--- src/rtl/run_ctrl_pkg.sv ---
// Shared types and default sizing for the run controller.
// Optional feature macro: RUN_CTRL_TIMEOUT_EN (enables the TOUT abort path in run_ctrl).
package run_ctrl_pkg;

  localparam int unsigned DefAw     = 8;
  localparam int unsigned DefDw     = 8;
  localparam int unsigned DefCw     = 16;
  localparam int unsigned DefRstCyc = 2;

  typedef enum logic [2:0] {
    IDLE,
    LOAD,
    RESET_CPU,
    RUN,
    DONE,
    TOUT
  } run_state_t;

  // Width of a down-counter that must hold values 0..n-1.
  function automatic int unsigned down_cnt_w(input int unsigned n);
    return (n > 1) ? $clog2(n) : 1;
  endfunction

endpackage

--- src/rtl/run_ctrl_sat_counter.sv ---
// Saturating up-counter used for the RUN cycle count.
// Ports:
//   clk_i  clock
//   rst_i  synchronous active-high reset (clears count)
//   clr_i  synchronous clear (priority over en_i)
//   en_i   increment enable; count sticks at all-ones
//   q_o    current count
module sat_counter #(
  parameter int unsigned W = 16
) (
  input  logic         clk_i,
  input  logic         rst_i,
  input  logic         clr_i,
  input  logic         en_i,
  output logic [W-1:0] q_o
);

  logic [W-1:0] q_d, q_q;

  always_comb begin
    q_d = q_q;
    if (clr_i) begin
      q_d = '0;
    end else if (en_i && (q_q != '1)) begin
      q_d = q_q + 1'b1;
    end
  end

  always_ff @(posedge clk_i) begin
    if (rst_i) begin
      q_q <= '0;
    end else begin
      q_q <= q_d;
    end
  end

  assign q_o = q_q;

endmodule

--- src/rtl/run_ctrl.sv ---
// Run controller: preloads data memory from the host, holds the CPU in reset for RST_CYC
// cycles, releases it, then waits for cpu_done_i while counting RUN cycles.
// Optional macro RUN_CTRL_TIMEOUT_EN adds a TIMEOUT-cycle abort into state TOUT.
// Ports:
//   clk_i, reset_i            clock, synchronous active-high reset
//   start_i, no_load_i        run request (honoured in IDLE/DONE/TOUT), skip-preload flag
//   load_valid_i/last_i/addr_i/data_i, load_ready_o   preload beat handshake
//   mem_wr_en_o/addr_o/dat_o  zero-latency data-memory write port
//   cpu_reset_o, cpu_done_i   processor reset and completion flag
//   busy_o, finished_o, timed_out_o, cycle_count_o    status
module run_ctrl
  import run_ctrl_pkg::*;
#(
  parameter int unsigned AW      = DefAw,
  parameter int unsigned DW      = DefDw,
  parameter int unsigned CW      = DefCw,
  parameter int unsigned RST_CYC = DefRstCyc,
  parameter int unsigned TIMEOUT = 16'hFFFF
) (
  input  logic          clk_i,
  input  logic          reset_i,
  input  logic          start_i,
  input  logic          no_load_i,
  input  logic          load_valid_i,
  input  logic          load_last_i,
  input  logic [AW-1:0] load_addr_i,
  input  logic [DW-1:0] load_data_i,
  output logic          load_ready_o,
  output logic          mem_wr_en_o,
  output logic [AW-1:0] mem_addr_o,
  output logic [DW-1:0] mem_dat_o,
  output logic          cpu_reset_o,
  input  logic          cpu_done_i,
  output logic          busy_o,
  output logic          finished_o,
  output logic          timed_out_o,
  output logic [CW-1:0] cycle_count_o
);

  localparam int unsigned RcW = down_cnt_w(RST_CYC);
  localparam logic [RcW-1:0] RcLoad = RcW'(RST_CYC - 1);

  run_state_t state_d, state_q;
  logic [RcW-1:0] rc_d, rc_q;
  logic cnt_clr, cnt_en;

  always_comb begin
    state_d      = state_q;
    rc_d         = rc_q;
    load_ready_o = 1'b0;
    mem_wr_en_o  = 1'b0;
    mem_addr_o   = load_addr_i;
    mem_dat_o    = load_data_i;
    cpu_reset_o  = 1'b1;
    busy_o       = 1'b0;
    finished_o   = 1'b0;
    timed_out_o  = 1'b0;
    cnt_clr      = 1'b0;
    cnt_en       = 1'b0;

    unique case (state_q)
      IDLE, DONE, TOUT: begin
        finished_o  = (state_q == DONE);
        timed_out_o = (state_q == TOUT);
        if (start_i) begin
          cnt_clr = 1'b1;
          if (no_load_i) begin
            state_d = RESET_CPU;
            rc_d    = RcLoad;
          end else begin
            state_d = LOAD;
          end
        end
      end
      LOAD: begin
        busy_o       = 1'b1;
        load_ready_o = 1'b1;
        mem_wr_en_o  = load_valid_i;
        if (load_valid_i && load_last_i) begin
          state_d = RESET_CPU;
          rc_d    = RcLoad;
        end
      end
      RESET_CPU: begin
        busy_o = 1'b1;
        if (rc_q == '0) begin
          state_d = RUN;
        end else begin
          rc_d = rc_q - 1'b1;
        end
      end
      RUN: begin
        busy_o      = 1'b1;
        cpu_reset_o = 1'b0;
        if (cpu_done_i) begin
          state_d = DONE;
        end else begin
          cnt_en = 1'b1;
`ifdef RUN_CTRL_TIMEOUT_EN
          // This edge's increment lands the count exactly on TIMEOUT.
          if (cycle_count_o == CW'(TIMEOUT - 1)) begin
            state_d = TOUT;
          end
`endif
        end
      end
      default: state_d = IDLE;
    endcase

`ifndef RUN_CTRL_TIMEOUT_EN
    timed_out_o = 1'b0;
`endif
  end

  always_ff @(posedge clk_i) begin
    if (reset_i) begin
      state_q <= IDLE;
      rc_q    <= '0;
    end else begin
      state_q <= state_d;
      rc_q    <= rc_d;
    end
  end

  sat_counter #(
    .W(CW)
  ) u_cycle_cnt (
    .clk_i(clk_i),
    .rst_i(reset_i),
    .clr_i(cnt_clr),
    .en_i (cnt_en),
    .q_o  (cycle_count_o)
  );

endmodule

--- config.mk ---
export PLATFORM = ihp-sg13g2
export DESIGN_NAME = run_ctrl
export DESIGN_NICKNAME = d
export VERILOG_FILES = /design/src/rtl/run_ctrl_pkg.sv /design/src/rtl/run_ctrl_sat_counter.sv /design/src/rtl/run_ctrl.sv
export SDC_FILE = /design/constraint.sdc
export NUM_CORES = 1
export LEC_CHECK = 0
export CAP_MARGIN = 20
export CORE_ASPECT_RATIO = 1.1
export CORE_MARGIN = 20
export CORE_UTILIZATION = 40
export DETAILED_ROUTE_END_ITERATION = 6
export DONT_BUFFER_PORTS = 1
export GPL_TIMING_DRIVEN = 0
export PLACE_DENSITY = 0.62
export SLEW_MARGIN = 20
export SYNTH_ARGS = -nofsm -noshare
export SYNTH_HDL_FRONTEND = slang
export SYNTH_SLANG_ARGS = --single-unit
--- constraint.sdc ---
create_clock -name clk_i -period 4.3 [get_ports clk_i]
set_clock_uncertainty 0.2 [all_clocks]
set_input_delay 1.075 -clock clk_i [delete_from_list [all_inputs] [get_ports clk_i]]
set_output_delay 1.075 -clock clk_i [all_outputs]
set_load 0.01 [all_outputs]
==> results of run 1 <==
per-layer routing:
layer / global-route usage, % / wire length (um) / up-vias
Metal5: 0 / 0 / -
Metal1: - / - / 538
Metal4: 0 / 95 / 0
Metal2: 12.4 / 2310 / 439
Metal3: 7.96 / 2130 / 23
worst max-delay path by stage:
stage / slack, ns / cells after the start / endpoint
2_1_floorplan: 1.86 / 1 / mem_wr_en_o
3_3_place_gp: 1.85 / 1 / mem_wr_en_o
3_5_place_dp: 1.85 / 1 / mem_wr_en_o
4_1_cts: 1.85 / 1 / mem_wr_en_o
5_1_grt: 1.84 / 1 / mem_wr_en_o
6_report: 1.85 / 1 / mem_wr_en_o
final cells by class:
type                       instances  area [um2]
buffer                            23         191
multi-input combinational         99         996
fill                             310        2630
clock buffer                       5        72.6
timing repair buffer               3        21.8
inverter                           5        27.2
tie                               21         152
sequential                        20         980
cell families after synthesis:
family / share of synthesized area (%)
flops: 44.4
mux: 1.64
other cells: 0.657
buf+inv: 9.86
simple gates: 29.8
xor+xnor: 6.57
compound gates: 7.06
state kept, by name, summed over array words and instances, names as in the netlist:
register         count
state_q              3
u_cycle_cnt.q_o     16
rc_q                 1
power groups by stage:
| stage | combinational (mW) | sequential [mW] | clock (mW) |
|---|---|---|---|
| floorplan | 0.0353 | 0.265 | 0 |
| global placement | 0.0422 | 0.266 | 0 |
| detailed placement | 0.0440 | 0.266 | 0 |
| CTS | 0.0442 | 0.263 | 0.0848 |
| global route | 0.0492 | 0.264 | 0.0894 |
| finish | 0.0442 | 0.263 | 0.0817 |
cell usage in the layout (no fill, tap or decap), drive strengths merged:
cell type and instances:
mux2 2, tielo 1, nor2b 6, a22oi 1, or4 1, a21o 1, tiehi 20, and2 4
nand2b 1, nand4 5, and3 3, nor2 16, xnor2 6, xor2 4, inv 5, or2 2
nand3b 1, nand2 9, a221oi 1, and4 3, o21ai 6, nor3 12, dfrbpq 20, nand3 6
nor4 2, buf 31, a21oi 7
==> results.json, run 1 <==
{
  "preCtsSetupSlack_ns": 1.85,
  "synth.most_common_cell": "buf_1",
  "h-tree-depth": 2,
  "reg2reg_from": "state_q[2]",
  "syn2layout_area_growth_pct": 10.5,
  "antenna_left": 0,
  "period_minus_slack_ns": 2.45,
  "critPathKind": "input port to primary output",
  "p_int_mw": 0.319,
  "core.rowCount": 19,
  "endpoint_kind": "primary output",
  "yosysSeqAreaShare_pct": 44.4,
  "nNetsFinal": 201,
  "die_w_um": 111,
  "postCtsHoldBufs": 0,
  "grt_pass1_wl_mm": 6.88,
  "fin_crit_sh_pct": 56.9,
  "worst_slew_pin_slew_ns": 0.319,
  "worstHoldStart": "rc_q",
  "io_pins": 61,
  "grt-ovfl-total": 0,
  "wl_mm": 4.53,
  "cp_num_buf_inv": 0,
  "crit_path_cell_trace": "and2_1",
  "core_um2": 5070,
  "first_iter_violations": 42,
  "synth_top_area_cell": "dfrbpq_1",
  "r2r_slack_ns": 2.60,
  "startpoint_type": "input port",
  "outcome": "completed",
  "placed_area_um2": 2370,
  "die_area_um2": 13100,
  "setup_violations": 0,
  "cpMaxStageDelayCell": "and2_1",
  "cts_tree": "done",
  "max_stage_delay_ns": 0.10,
  "netlist_area_um2": 2210,
  "synth.avg_cell_area_um2": 14.8,
  "cts_root_buf": "buf_4",
  "min_path_type": "register to register",
  "cts.sinks": 20,
  "cp_top_family": "simple AND/OR/NAND/NOR gates",
  "taps": 0,
  "maxCapViolations": 0,
  "ys_top_cells_by_area": "dfrbpq_1 (44%), buf_1 (6.9%), nor2_1 (5.3%), nor3_1 (4.9%), xnor2_1 (3.9%)",
  "clock_latency_ns": 0.19,
  "pwr-share-seq_pct": 67.6,
  "yosys.area.top_type_share_pct": 44.4,
  "holdPathEnd": "rc_q",
  "place_congestion": 0.626,
  "finalInstanceArea_um2": 2440,
  "cp_max_fo": 2,
  "grtUsageTotal_pct": 4.95,
  "post-route-drc-count": 0,
  "power_density_nw_per_um2": 159,
  "report.power.total_mw": 0.389,
  "postCtsSetupBuffers": 0,
  "vias_per_cell": 5.68,
  "rsz0062_at_grt": "false",
  "grt_max_degree": 10,
  "synth_ff_type": "dfrbpq_1",
  "slew_headroom_pct": 87.3,
  "leakagePower_nw": 170,
  "wl_per_cell_um": 25.8,
  "port_buffers": 0,
  "startpoint": "load_valid_i",
  "layout-drive-gt1-share_pct": 4.55,
  "drv_fanout": 0,
  "fin_util_pct": 48.2,
  "p_clk_share_pct": 21.0,
  "fin_cells": 176,
  "cts_buffer_depth": 2,
  "dp_cells": 171,
  "netSwitchingPower_mw": 0.0702,
  "diodes": 0,
  "timing.hold.ws_ns": 0.0931,
  "synth_warnings": 1,
  "maxSlewViolCount": 0,
  "ys_ff_latch": 20,
  "whs_path_depth": 2,
  "hpwl_mm": 3.79,
  "r2r_cells": 8,
  "setup_slack_ns": 1.85,
  "fmax_mhz": 409,
  "dr.pass1.iters": 4,
  "clk_pin_slew_worst_paths_ns": 0.04,
  "grt_pass1_vias": 967,
  "timing.rr.end": "u_cycle_cnt.q_o[13]",
  "critPathRequiredTime_ns": 3.02,
  "antenna_found_initial": 0,
  "hold_viol_final": 0,
  "cts_inserted_buffers": 5,
  "ys_top_cells_by_count": "buf_1 (21), dfrbpq_1 (20), nor2_1 (16)",
  "p_sw_share_pct": 18.1,
  "ir_drop_v": 0.00130,
  "ctsResizeCount": 0,
  "pwr-share-comb_pct": 11.4,
  "critPathArrivalTime_ns": 1.17,
  "dr_total_vias": 1000,
  "die_height_um": 118,
  "start_util_pct": 43.6,
  "synthCells": 149,
  "finalSetupTns_ns": 0,
  "netlist-cell-type-count": 30
}
No activity file was read; power rests on OpenSTA's default activity.
==> run 2, diff against run 1 <==
--- a/config.mk
+++ b/config.mk
@@ -5,6 +5,7 @@
 export SDC_FILE = /design/constraint.sdc
 export NUM_CORES = 1
 export LEC_CHECK = 0
+export ABC_AREA = 1
 export CAP_MARGIN = 20
 export CORE_ASPECT_RATIO = 1.1
 export CORE_MARGIN = 20
@@ -12,7 +13,7 @@
 export DETAILED_ROUTE_END_ITERATION = 6
 export DONT_BUFFER_PORTS = 1
 export GPL_TIMING_DRIVEN = 0
-export PLACE_DENSITY = 0.62
+export PLACE_DENSITY = 0.64
 export SLEW_MARGIN = 20
 export SYNTH_ARGS = -nofsm -noshare
 export SYNTH_HDL_FRONTEND = slang
==> constraint.sdc (replaced) <==
create_clock -name clk_i -period 2 [get_ports clk_i]
set_clock_uncertainty 0.2 [all_clocks]
set_input_delay 0.5 -clock clk_i [delete_from_list [all_inputs] [get_ports clk_i]]
set_output_delay 0.5 -clock clk_i [all_outputs]
set_load 0.01 [all_outputs]
==> run 2 against run 1 <==
Net effect:
- clock power increased by 120%
- sequential power increased by 140%
- critical path depth increased by 12
- final cell count grew 16%
- global-route usage is 0.34 points higher
- synthesized cell count grew 13%
- critical path type is now register to register
- largest power group unchanged
==> results.json, run 2 <==
{
  "wl_per_cell_um": 24.6,
  "synth_ff_type": "dfrbpq_1",
  "antenna_found_initial": 0,
  "min_path_type": "register to register",
  "drv_fanout": 0,
  "antenna_left": 0,
  "start_util_pct": 41.8,
  "fin_util_pct": 48.3,
  "synth_top_area_cell": "dfrbpq_1",
  "pwr-share-comb_pct": 22.1,
  "cts.sinks": 20,
  "critPathRequiredTime_ns": 1.87,
  "synthMuxAreaShare_pct": 0,
  "netSwitchingPower_mw": 0.271,
  "core.rowCount": 20,
  "period_minus_slack_ns": 1.89,
  "ys_top_cells_by_count": "nand2_1 (25), inv_1 (23), dfrbpq_1 (20)",
  "grt_max_degree": 9,
  "diodes": 0,
  "post-route-drc-count": 0,
  "grt_pass1_wl_mm": 7.43,
  "vias_per_cell": 5.41,
  "largest_register_ffs": 16,
  "cts_tree": "done",
  "yosysSeqAreaShare_pct": 43.3,
  "fin_crit_sh_pct": 94.6,
  "netlist-cell-type-count": 25,
  "fill_cells": 342,
  "layout-drive-gt1-share_pct": 11.2,
  "syn2layout_area_growth_pct": 15.5,
  "critPathArrivalTime_ns": 1.76,
  "ys_top_cells_by_area": "dfrbpq_1 (43%), nand2_1 (8.0%), a21oi_1 (7.2%), inv_1 (5.5%), buf_1 (5.5%)",
  "die_height_um": 119,
  "maxSlewViolCount": 0,
  "startpoint_type": "register",
  "p_clk_share_pct": 17.5,
  "setup_violations": 0,
  "cts_inserted_buffers": 5,
  "postCtsHoldBufs": 0,
  "slew_headroom_pct": 90.1,
  "setup_slack_ns": 0.107,
  "outcome": "completed",
  "report.power.total_mw": 1.03,
  "finalSetupTns_ns": 0,
  "first_iter_violations": 61,
  "die_w_um": 112,
  "port_buffers": 0,
  "grt_pass1_vias": 1081,
  "leakagePower_nw": 180,
  "p_sw_share_pct": 26.3,
  "critPathKind": "register to register",
  "core_um2": 5410,
  "wl_mm": 5.05,
  "synthSimpleGateAreaFrac_pct": 27.7,
  "yosys.area.top_type_share_pct": 43.3,
  "clock_latency_ns": 0.19,
  "synthCells": 169,
  "p_int_mw": 0.758,
  "hpwl_mm": 4.14,
  "ir_drop_v": 0.00156,
  "die_area_um2": 13300,
  "pwr-share-seq_pct": 60.4,
  "grt-ovfl-total": 0,
  "layout_commonest_cell": "buf_1",
  "mostFrequentLayoutCells": "buf_1 (28), nand2_1 (25), inv_1 (23)",
  "dr_total_vias": 1109,
  "synth_warnings": 1,
  "cp_max_fo": 8,
  "nNetsFinal": 230,
  "synth_comb_area_leader": "simple AND/OR/NAND/NOR gates",
  "dr.pass1.iters": 4,
  "netlist_area_um2": 2260,
  "rsz0062_at_grt": "true",
  "preCtsSetupSlack_ns": -0.109,
  "io_pins": 61,
  "synth.avg_cell_area_um2": 13.4,
  "place_congestion": 0.582,
  "cts_root_buf": "buf_4",
  "maxCapViolations": 0,
  "cts_buffer_depth": 2,
  "h-tree-depth": 2,
  "power_density_nw_per_um2": 394,
  "clk_pin_slew_worst_paths_ns": 0.04,
  "grtUsageTotal_pct": 5.29,
  "taps": 0,
  "synth_xor_area_share_pct": 3.21,
  "worst_slew_pin_slew_ns": 0.247,
  "endpoint_kind": "register",
  "synth_compound_area_share_pct": 10.6,
  "fmax_mhz": 528,
  "ys_ff_latch": 20,
  "synth.most_common_cell": "nand2_1",
  "hold_viol_final": 0
}
==> run 2: cell types whose count changed in the layout (fill, tap and decap cells not counted), moves of 5 or more <==
cell	previous run	this run
a21oi_1	7	18
inv_1	5	23
nand2_1	9	25
nand3_1	6	11
o21ai_1	6	1
==> run 2: path summary, 6_finish.rpt <==
| check | start | end | slack (ns) | cells after the start |
|---|---|---|---|---|
| worst min register to register | rc_q | rc_q | 0.11 | 2 |
| worst min-delay path | rc_q | rc_q | 0.11 | 2 |
| worst max-delay path | u_cycle_cnt.q_o[1] | u_cycle_cnt.q_o[1] | 0.11 | 13 |
| worst max register to register | u_cycle_cnt.q_o[1] | u_cycle_cnt.q_o[1] | 0.11 | 13 |
==> run 2: layout make-up <==
type	instances	area [um2]	area share, %
clock buffers	5	72.6	2.78
flip-flops and latches	20	985	37.7
repair buffers	12	125	4.79
plain buffers	20	207	7.92
inverters	24	132	5.07
tie cells	21	152	5.83
multi-input cells	103	938	35.9
==> run 2: worst max-delay path, cell delays in order (launching register included) <==
cell	delay, ns
dfrbpq_2	0.23
nand2_2	0.08
nor3_2	0.13
nand4_1	0.16
nor3_2	0.14
nand3_1	0.13
nor3_2	0.15
nand3_1	0.14
buf_8	0.12
buf_16	0.08
buf_16	0.07
nand3_1	0.04
nand2_2	0.05
nor2_2	0.05
==> run 2: metal layers <==
metal	track usage, %	vias to the layer above	wire, um
Metal1	-	587	-
Metal2	13.3	501	2720
Metal3	8.50	19	2240
Metal4	0	2	92
Metal5	0	-	3
==> run 2: what timing repair did <==
action | in CTS | in global routing
pin swaps | 1 | 7
gates resized for setup | 4 | 4
endpoints found under the setup margin | 7 | 10
setup buffers | 2 | 7
==> run 2: through the flow <==
stage	cells	hold WS, ns	cell area (um2)
floorplan	188	0.0649	2400
finish	205	0.106	2610
detailed placement	191	0.0947	2420
global route	205	0.126	2610
global placement	188	0.0772	2400
CTS	198	0.108	2520
==> run 2: power groups by stage <==
| stage | clock (mW) | sequential, mW | combinational [mW] |
|---|---|---|---|
| floorplan | 0 | 0.620 | 0.176 |
| global placement | 0 | 0.625 | 0.213 |
| detailed placement | 0 | 0.627 | 0.226 |
| CTS | 0.186 | 0.621 | 0.227 |
| global route | 0.199 | 0.625 | 0.259 |
| finish | 0.180 | 0.621 | 0.227 |
==> run 2: cell families (layout without fill, tap and decap cells) <==
logic type             after synthesis  in the layout
buffers and inverters               44             61
flip-flops                          20             20
other                                2             21
AND/OR/NAND/NOR                     74             74
XOR/XNOR                             5              5
AO/OA/AOI/OAI                       24             24
==> run 3, diff against run 2 <==
--- a/config.mk
+++ b/config.mk
@@ -13,6 +13,7 @@
 export DETAILED_ROUTE_END_ITERATION = 6
 export DONT_BUFFER_PORTS = 1
 export GPL_TIMING_DRIVEN = 0
+export MAX_ROUTING_LAYER = Metal4
 export PLACE_DENSITY = 0.64
 export SLEW_MARGIN = 20
 export SYNTH_ARGS = -nofsm -noshare
==> run 3 against run 2 <==
Net effect:
- sequential cell count unchanged
- first-iteration DRC count shrank 13%
- maximum frequency hardly changed
- wire length is essentially flat
- final cell count is the same
- register-to-register slack about the same
- non-clock buffer count unchanged
- critical path depth stayed put
- die area stayed put
- combinational power barely moved
- critical path type unchanged
- largest cell class unchanged
- largest power group unchanged
==> results.json, run 3 (synthesis gave the netlist of run 2 again) <==
{
  "die_height_um": 119,
  "nNetsFinal": 230,
  "rsz0062_at_grt": "true",
  "setup_violations": 0,
  "io_pins": 61,
  "period_minus_slack_ns": 1.89,
  "cts_buffer_depth": 2,
  "report.power.total_mw": 1.03,
  "core_um2": 5410,
  "layout-drive-gt1-share_pct": 11.2,
  "critPathKind": "register to register",
  "startpoint_type": "register",
  "start_util_pct": 41.8,
  "wl_mm": 5.05,
  "cp_top_family": "simple AND/OR/NAND/NOR gates",
  "dr_total_vias": 1108,
  "clk_pin_slew_worst_paths_ns": 0.04,
  "drv_fanout": 0,
  "dr.pass1.iters": 4,
  "cts_root_buf": "buf_4",
  "grt_pass1_wl_mm": 7.43,
  "fill_cells": 342,
  "slew_headroom_pct": 90.0,
  "finalSetupTns_ns": 0,
  "taps": 0,
  "cts_tree": "done",
  "min_path_type": "register to register",
  "hold_viol_final": 0,
  "largest_register_ffs": 16,
  "die_w_um": 112,
  "dp_cells": 191,
  "cts.sinks": 20,
  "cpMaxStageDelayCell": "dfrbpq_2",
  "regArea_um2": 985,
  "fin_cells": 205,
  "outcome": "completed",
  "multi_input_area_um2": 938,
  "wl_per_cell_um": 24.6,
  "die_area_um2": 13300,
  "antenna_found_initial": 0,
  "maxSlewViolCount": 0,
  "leakagePower_nw": 180,
  "layout_commonest_cell": "buf_1",
  "critPathRequiredTime_ns": 1.87,
  "endpoint_kind": "register",
  "cp_num_buf_inv": 3,
  "h-tree-depth": 2,
  "vias_per_cell": 5.40,
  "crit_path_cell_trace": "nand2_2, nor3_2, nand4_1, nor3_2, nand3_1, nor3_2, nand3_1, buf_8, buf_16, buf_16, nand3_1, nand2_2, nor2_2",
  "power_density_nw_per_um2": 393,
  "fin_crit_sh_pct": 94.6,
  "grt_max_degree": 9,
  "mostFrequentLayoutCells": "buf_1 (28), nand2_1 (25), inv_1 (23)",
  "worst_slew_pin_slew_ns": 0.251,
  "syn2layout_area_growth_pct": 15.5,
  "cts_inserted_buffers": 5,
  "diodes": 0,
  "hpwl_mm": 4.14,
  "postCtsHoldBufs": 0,
  "first_iter_violations": 53,
  "cp_max_fo": 8,
  "max_stage_delay_ns": 0.23,
  "fmax_mhz": 528,
  "antenna_left": 0,
  "grtUsageTotal_pct": 7.39,
  "core.rowCount": 20,
  "fin_util_pct": 48.3,
  "maxCapViolations": 0,
  "grt_pass1_vias": 1090,
  "grt-ovfl-total": 0,
  "critPathArrivalTime_ns": 1.77,
  "ir_drop_v": 0.00157,
  "port_buffers": 0,
  "clock_latency_ns": 0.19,
  "place_congestion": 0.731,
  "post-route-drc-count": 0
}
run 3: where the power goes:
| part | total, mW | switching, mW | internal (mW) |
|---|---|---|---|
| clock | 0.179 | 0.0870 | 0.0918 |
| combinational | 0.228 | 0.159 | 0.0685 |
| sequential | 0.621 | 0.0238 | 0.597 |
run 3: worst paths after layout:
path	from	to	slack (ns)	depth (start not counted)
worst min-delay path	rc_q	rc_q	0.11	2
worst max-delay path	u_cycle_cnt.q_o[1]	u_cycle_cnt.q_o[1]	0.11	13
worst max register to register	u_cycle_cnt.q_o[1]	u_cycle_cnt.q_o[1]	0.11	13
worst min register to register	rc_q	rc_q	0.11	2
run 3: worst min-delay path, stage by stage, from the launching register on:
cell,delay (ns)
dfrbpq_1,0.18
a21oi_1,0.05
nor3_1,0.04
run 3: per-layer routing:
| metal | vias to the layer above | wire length [um] | global-route usage [%] |
|---|---|---|---|
| Metal5 | - | 0 | - |
| Metal4 | 0 | 106 | 0 |
| Metal3 | 22 | 2240 | 8.50 |
| Metal2 | 499 | 2700 | 13.3 |
| Metal1 | 587 | - | - |
run 3: per-stage QoR:
step | instance area (um2) | hold slack, ns | worst slack [ns]
floorplan | 2400 | 0.0649 | 0.334
global placement | 2400 | 0.0772 | 0.0863
detailed placement | 2420 | 0.0947 | -0.109
CTS | 2520 | 0.108 | 0.0311
global route | 2610 | 0.126 | -0.0560
finish | 2610 | 0.105 | 0.108
run 3: cell type report:
class,instances,area share (%)
Buffer,20,7.92
Clock buffer,5,2.78
Inverter,24,5.07
Multi-Input combinational cell,103,35.9
Sequential cell,20,37.7
Tie cell,21,5.83
Timing Repair Buffer,12,4.79
run 3: timing repair:
action | CTS | global route
cloned | 0 | 0
endpoints found under the setup margin | 7 | 10
gates resized for setup | 4 | 4
setup buffers | 2 | 7
pin swaps | 1 | 7
